==> config.mk <==
export PLATFORM = ihp-sg13g2
export DESIGN_NAME = dispatch_buffer
export DESIGN_NICKNAME = d
export VERILOG_FILES = /design/src/rtl/dispatch_buffer.sv
export SDC_FILE = /design/constraint.sdc
export NUM_CORES = 1
export LEC_CHECK = 0
export ABC_AREA = 1
export ABC_CLOCK_PERIOD_IN_PS = 2100
export BUFFER_PORTS_ARGS = -buffer_cell sg13g2_buf_2
export CAP_MARGIN = 20
export CORE_AREA = 18 18 378 381
export CTS_CLUSTER_SIZE = 5
export DETAILED_ROUTE_END_ITERATION = 8
export DIE_AREA = 0 0 396 399
export HOLD_SLACK_MARGIN = 0.08
export PLACE_DENSITY = 0.86
export SETUP_SLACK_MARGIN = 0.15
export SLEW_MARGIN = 20
export SYNTH_ARGS = -nofsm -noshare
export SYNTH_HDL_FRONTEND = slang
export SYNTH_SLANG_ARGS = --single-unit
==> constraint.sdc <==
create_clock -name clk -period 2.1 [get_ports clk]
set_clock_uncertainty 0.05 [all_clocks]
set_input_delay 0.525 -clock clk [delete_from_list [all_inputs] [get_ports clk]]
set_output_delay 0.525 -clock clk [all_outputs]
set_load 0.005 [all_outputs]
==> src/rtl/dispatch_buffer.sv <==
// dispatch_buffer: in-order instruction buffer between decode and the RS/LSB issue ports,
// snooping the CDB so buffered and incoming operand tags resolve while waiting.
module dispatch_buffer #(
    parameter int DEPTH   = 4,
    parameter int CDB_NUM = 2,
    parameter int ROB_W   = 4
) (
    input  logic                       clk,
    input  logic                       rst,
    input  logic                       rdy,
    input  logic                       in_valid,
    output logic                       in_ready,
    input  logic [5:0]                 in_opnum,
    input  logic                       in_is_ls,
    input  logic [31:0]                in_imm,
    input  logic [31:0]                in_pc,
    input  logic [ROB_W-1:0]           in_rob_id,
    input  logic [ROB_W-1:0]           in_Q1,
    input  logic [ROB_W-1:0]           in_Q2,
    input  logic [31:0]                in_V1,
    input  logic [31:0]                in_V2,
    input  logic [CDB_NUM-1:0]         cdb_valid,
    input  logic [CDB_NUM*ROB_W-1:0]   cdb_rob_id,
    input  logic [CDB_NUM*32-1:0]      cdb_data,
    input  logic                       rollback,
    output logic                       rs_valid,
    input  logic                       rs_ready,
    output logic                       ls_valid,
    input  logic                       ls_ready,
    output logic [5:0]                 out_opnum,
    output logic [31:0]                out_imm,
    output logic [31:0]                out_pc,
    output logic [ROB_W-1:0]           out_rob_id,
    output logic [ROB_W-1:0]           out_Q1,
    output logic [ROB_W-1:0]           out_Q2,
    output logic [31:0]                out_V1,
    output logic [31:0]                out_V2,
    output logic [$clog2(DEPTH):0]     count
);
    localparam int PW = $clog2(DEPTH);
    localparam int CW = PW + 1;

    logic [5:0]       opnum_q [DEPTH];
    logic             is_ls_q [DEPTH];
    logic [31:0]      imm_q   [DEPTH];
    logic [31:0]      pc_q    [DEPTH];
    logic [ROB_W-1:0] rob_q   [DEPTH];
    logic [ROB_W-1:0] q1_q    [DEPTH];
    logic [ROB_W-1:0] q2_q    [DEPTH];
    logic [31:0]      v1_q    [DEPTH];
    logic [31:0]      v2_q    [DEPTH];
    logic [PW-1:0]    head, tail;
    logic [CW-1:0]    cnt;
    logic             push, pop, has;
    logic [ROB_W-1:0] in_q1_s, in_q2_s;
    logic [31:0]      in_v1_s, in_v2_s;

    // Resolve one operand against the CDB; walking down makes the lowest channel win.
    function automatic logic [ROB_W+31:0] snoop(
        input logic [ROB_W-1:0]         q,
        input logic [31:0]              v,
        input logic [CDB_NUM-1:0]       cv,
        input logic [CDB_NUM*ROB_W-1:0] cid,
        input logic [CDB_NUM*32-1:0]    cd
    );
        logic [ROB_W+31:0] r;
        r = {q, v};
        for (int k = CDB_NUM - 1; k >= 0; k--)
            if (q != '0 && cv[k] && cid[k*ROB_W +: ROB_W] == q) r = {{ROB_W{1'b0}}, cd[k*32 +: 32]};
        return r;
    endfunction

    assign count      = cnt;
    assign has        = cnt != '0;
    assign in_ready   = (cnt < CW'(DEPTH)) && !rollback;
    assign rs_valid   = has && !is_ls_q[head] && !rollback;
    assign ls_valid   = has && is_ls_q[head] && !rollback;
    assign push       = in_valid && in_ready && rdy;
    assign pop        = rdy && ((rs_valid && rs_ready) || (ls_valid && ls_ready));
    assign out_opnum  = opnum_q[head];
    assign out_imm    = imm_q[head];
    assign out_pc     = pc_q[head];
    assign out_rob_id = rob_q[head];
    assign {out_Q1, out_V1}   = snoop(q1_q[head], v1_q[head], cdb_valid, cdb_rob_id, cdb_data);
    assign {out_Q2, out_V2}   = snoop(q2_q[head], v2_q[head], cdb_valid, cdb_rob_id, cdb_data);
    assign {in_q1_s, in_v1_s} = snoop(in_Q1, in_V1, cdb_valid, cdb_rob_id, cdb_data);
    assign {in_q2_s, in_v2_s} = snoop(in_Q2, in_V2, cdb_valid, cdb_rob_id, cdb_data);

    always_ff @(posedge clk or posedge rst) begin
        if (rst) begin
            head <= '0;
            tail <= '0;
            cnt  <= '0;
        end else if (rollback) begin
            head <= '0;
            tail <= '0;
            cnt  <= '0;
        end else if (rdy) begin
            if (push) tail <= tail + 1'b1;
            if (pop) head <= head + 1'b1;
            cnt <= cnt + CW'(push) - CW'(pop);
        end
    end

    // Payload needs no reset: nothing is visible until count says an entry is live.
    always_ff @(posedge clk) begin
        if (rdy && !rollback) begin
            for (int i = 0; i < DEPTH; i++) begin
                {q1_q[i], v1_q[i]} <= snoop(q1_q[i], v1_q[i], cdb_valid, cdb_rob_id, cdb_data);
                {q2_q[i], v2_q[i]} <= snoop(q2_q[i], v2_q[i], cdb_valid, cdb_rob_id, cdb_data);
            end
            if (push) begin
                opnum_q[tail] <= in_opnum;
                is_ls_q[tail] <= in_is_ls;
                imm_q[tail]   <= in_imm;
                pc_q[tail]    <= in_pc;
                rob_q[tail]   <= in_rob_id;
                q1_q[tail]    <= in_q1_s;
                v1_q[tail]    <= in_v1_s;
                q2_q[tail]    <= in_q2_s;
                v2_q[tail]    <= in_v2_s;
            end
        end
    end
endmodule

==> reports/qor.txt <==
Status - complete, but fails checks
Failing checks - fanout limit, setup timing
Inserted Clock Buffers - 168
Residual DRC - 0
N_diodes - 0
Final Hold Viols - 0
Initial DRC Count - 5993
Area share of and/or/nand/nor cells after synthesis - 28.3%
Routability cong. - 0.584
Distinct cells, synth - 34
CP arrival - 2.08 ns
Vias in the first global route - 43.1k
Pwr dens - 555 nW/um2
Setup CP Type - flip-flop to output pin
Non-Filler Instances - 6889
Clk root buf - buf_16
Hold Slack - 0.239 ns
Layout cell share with drive strength beyond 1 - 18.6%
Area Overhead vs Synth - 31.5%
Hold buffers post-CTS - 0
GR Util All Layers - 18.3%
Row count - 95
Worst Path Required - 1.52 ns
Max VDD drop - 17.6 mV
RSZ-0062 raised after global routing - yes
Max-fanout violation count - 1
CTS tree - built
Nets - 7110
Slowest CP cell - dfrbpq_2
Most common cell after layout, fill and taps aside - nand2_1
Setup ws final - -0.556 ns
Syn Area/Cell - 13.2 um2
Area of the multi-input gates - 33700 um2
Final period util - 126%
Compound-Gate Fraction of Synth Area - 17.9%
P_leak - 3140 nW
Sequential-to-total area share from yosys stat - 41.2%
Hold crit path type - flip-flop to flip-flop
CTS Sinks - 595
Mux contribution to synthesized area - 0%
Largest family of logic cells by synthesized area - simple AND/OR/NAND/NOR gates
Flops & latches, synth - 595
# fillers - 5320
Final slew viol count - 0
GRT Residual Overflow - 0
CP Cell Sequence - nor2_2, buf_8, buf_8, nand2_2, nand2_2, buf_1, nor2b_2, nand2_2, nand2_2, nand2_2, nor2_2, buf_8, nand2_2, buf_8, buf_1, nand2_2, nand3_1, nand2_1, buf_2
Maximum net fanout on the critical path - 8
Tmin final - 2.66 ns
Fmax - 377 MHz
Largest net degree at the start of global routing - 17
Slew margin rel. - 83.5%
Die W - 396 um
H-tree Lvls - 5
Initial core utilization - 54.9%
Final ANT Viol Nets - 0
Total wire length - 234000 um
Setup violators final - 128
Wirelength per Cell - 34.0 um
Vias/cell - 6.89
IO Count - 380
Pre-Repair DR Iteration Count - 6
Tightest Pin Transition - 0.413 ns
Initial antenna violation count - 0
Max clock buf depth - 4
Post-place setup slack - -0.302 ns
Vias - 47.5k
Clock latency on the worst-skew pair - 0.40 ns
Mapped cell area - 70800 um2
Maximum Capacitance Violations - 0
Crit path largest cell delay - 0.23 ns
Synth warnings - 1
CP dominant cell by count - nand2_2
Crit path launch type - flip-flop
Mapped Cells - 5385
Core area - 129000 um2
Pwr Total - 51.7 mW
Tap Cells - 0
Die Y - 399 um
# port buffers - 379
Full die area - 158000 um2
Xor/xnor share of the synthesized area - 0.656%
First-pass GRT wire length - 338000 um
HPWL after DPL - 164000 um
Storage element area - 29200 um2
Clock transition at path regs - 0.02 ns
Commonest cells after routing, fill and taps aside - 792 x nand2_1, 734 x nand3_1, 732 x nor2_1
Dpl cells - 6653
Crit end category - output pin
## synth_stat cells
cell      number  share of area [%]
inv_2         24               0.25
inv_8          3              0.077
nor3_1         9               0.12
o21ai_1      424                5.4
inv_1        253                1.9
buf_1        259                2.7
buf_8         62                2.1
nand4_1       12               0.18
nor4_2        11               0.34
xnor2_1       14               0.29
a21oi_2        1              0.020
and3_1         2              0.036
a221oi_1      66                1.4
buf_16         7               0.45
nor2_2        14               0.22
and2_1         2              0.026
a21oi_1      715                9.2
nand2b_1      32               0.41
nor4_1         2              0.031
nand2b_2       2              0.041
buf_4         63                1.3
nor3_2         8               0.18
nor2b_1        7              0.090
nand3_1      734                9.4
nor2b_2        3              0.054
xor2_1        18               0.37
nor2_1       755                7.7
nand2_1      886                9.1
tiehi          1              0.010
nand2_2       26               0.40
buf_2        241                3.1
inv_4          5              0.077
a22oi_1      129                2.0
dfrbpq_1     595                 41
## metal layers
layer	GRT usage, %	vias to the layer above	wire, um
Metal5	0.379	-	2610
Metal1	-	20800	-
Metal2	45.4	21500	100000
Metal4	4.09	233	39500
Metal3	26.0	4920	91700
## flip-flops by register name, summed over array words and instances, names as in the netlist
register  flops
imm_q       128
q1_q         16
head          2
opnum_q      24
is_ls_q       4
v1_q        128
q2_q         16
pc_q        128
v2_q        128
count         3
tail          2
rob_q        16
## where the power goes
group,internal [mW],switching [mW]
registers,20.4,1.62
clock network,12.2,4.91
logic,5.30,7.20
## critical path, delay by kind of cell, from the launching register on
family / cells / cell delay [ns]
AND/OR/NAND/NOR: 12 / 0.79
buffers and inverters: 7 / 0.66
flip-flops: 1 / 0.23
## path summary, 6_finish.rpt
path | start | cells after the start | slack (ns) | to
setup / recovery | head[0] | 19 | -0.56 | out_V1[1]
hold / removal | imm_q[0][11] | 2 | 0.24 | imm_q[0][11]
setup reg to reg | count[2] | 11 | 0.19 | opnum_q[0][0]
hold reg to reg | imm_q[0][11] | 2 | 0.24 | imm_q[0][11]
max in group asynchronous | rst | 2 | 1.45 | tail[1]
min in group asynchronous | rst | 2 | 0.52 | count[1]
## what timing repair did
item	in CTS	in global routing
pin swaps	90	83
setup endpoints to repair	154	185
setup buffers	37	22
resized for setup	270	93
## per-stage QoR
stage	util [%]	instance area (um2)	setup TNS (ns)
final	72.1	93100	-42.55
after CTS	71.5	92300	-46.61
after detailed placement	63.6	82200	-34.49
after global routing	72.1	93100	-64.43
after global placement	63.6	82100	-16.62
after floorplan	-	75100	0
## cell families after synthesis
family / count (synthesis)
and+or+nand+nor: 2505
AOI/OAI and AO/OA: 1335
buffers and inverters: 917
DFF: 595
xor gates and xnor gates: 32
other: 1
## layout make-up
| type | count | share of cell area [%] |
|---|---|---|
| multi-input cells | 3872 | 36.2 |
| flip-flops and latches | 595 | 31.3 |
| repair buffers | 1372 | 17.5 |
| clock buffers | 177 | 8.62 |
| tie cells | 588 | 4.58 |
| inverters | 285 | 1.80 |
Power figures use the tool's default switching activity.
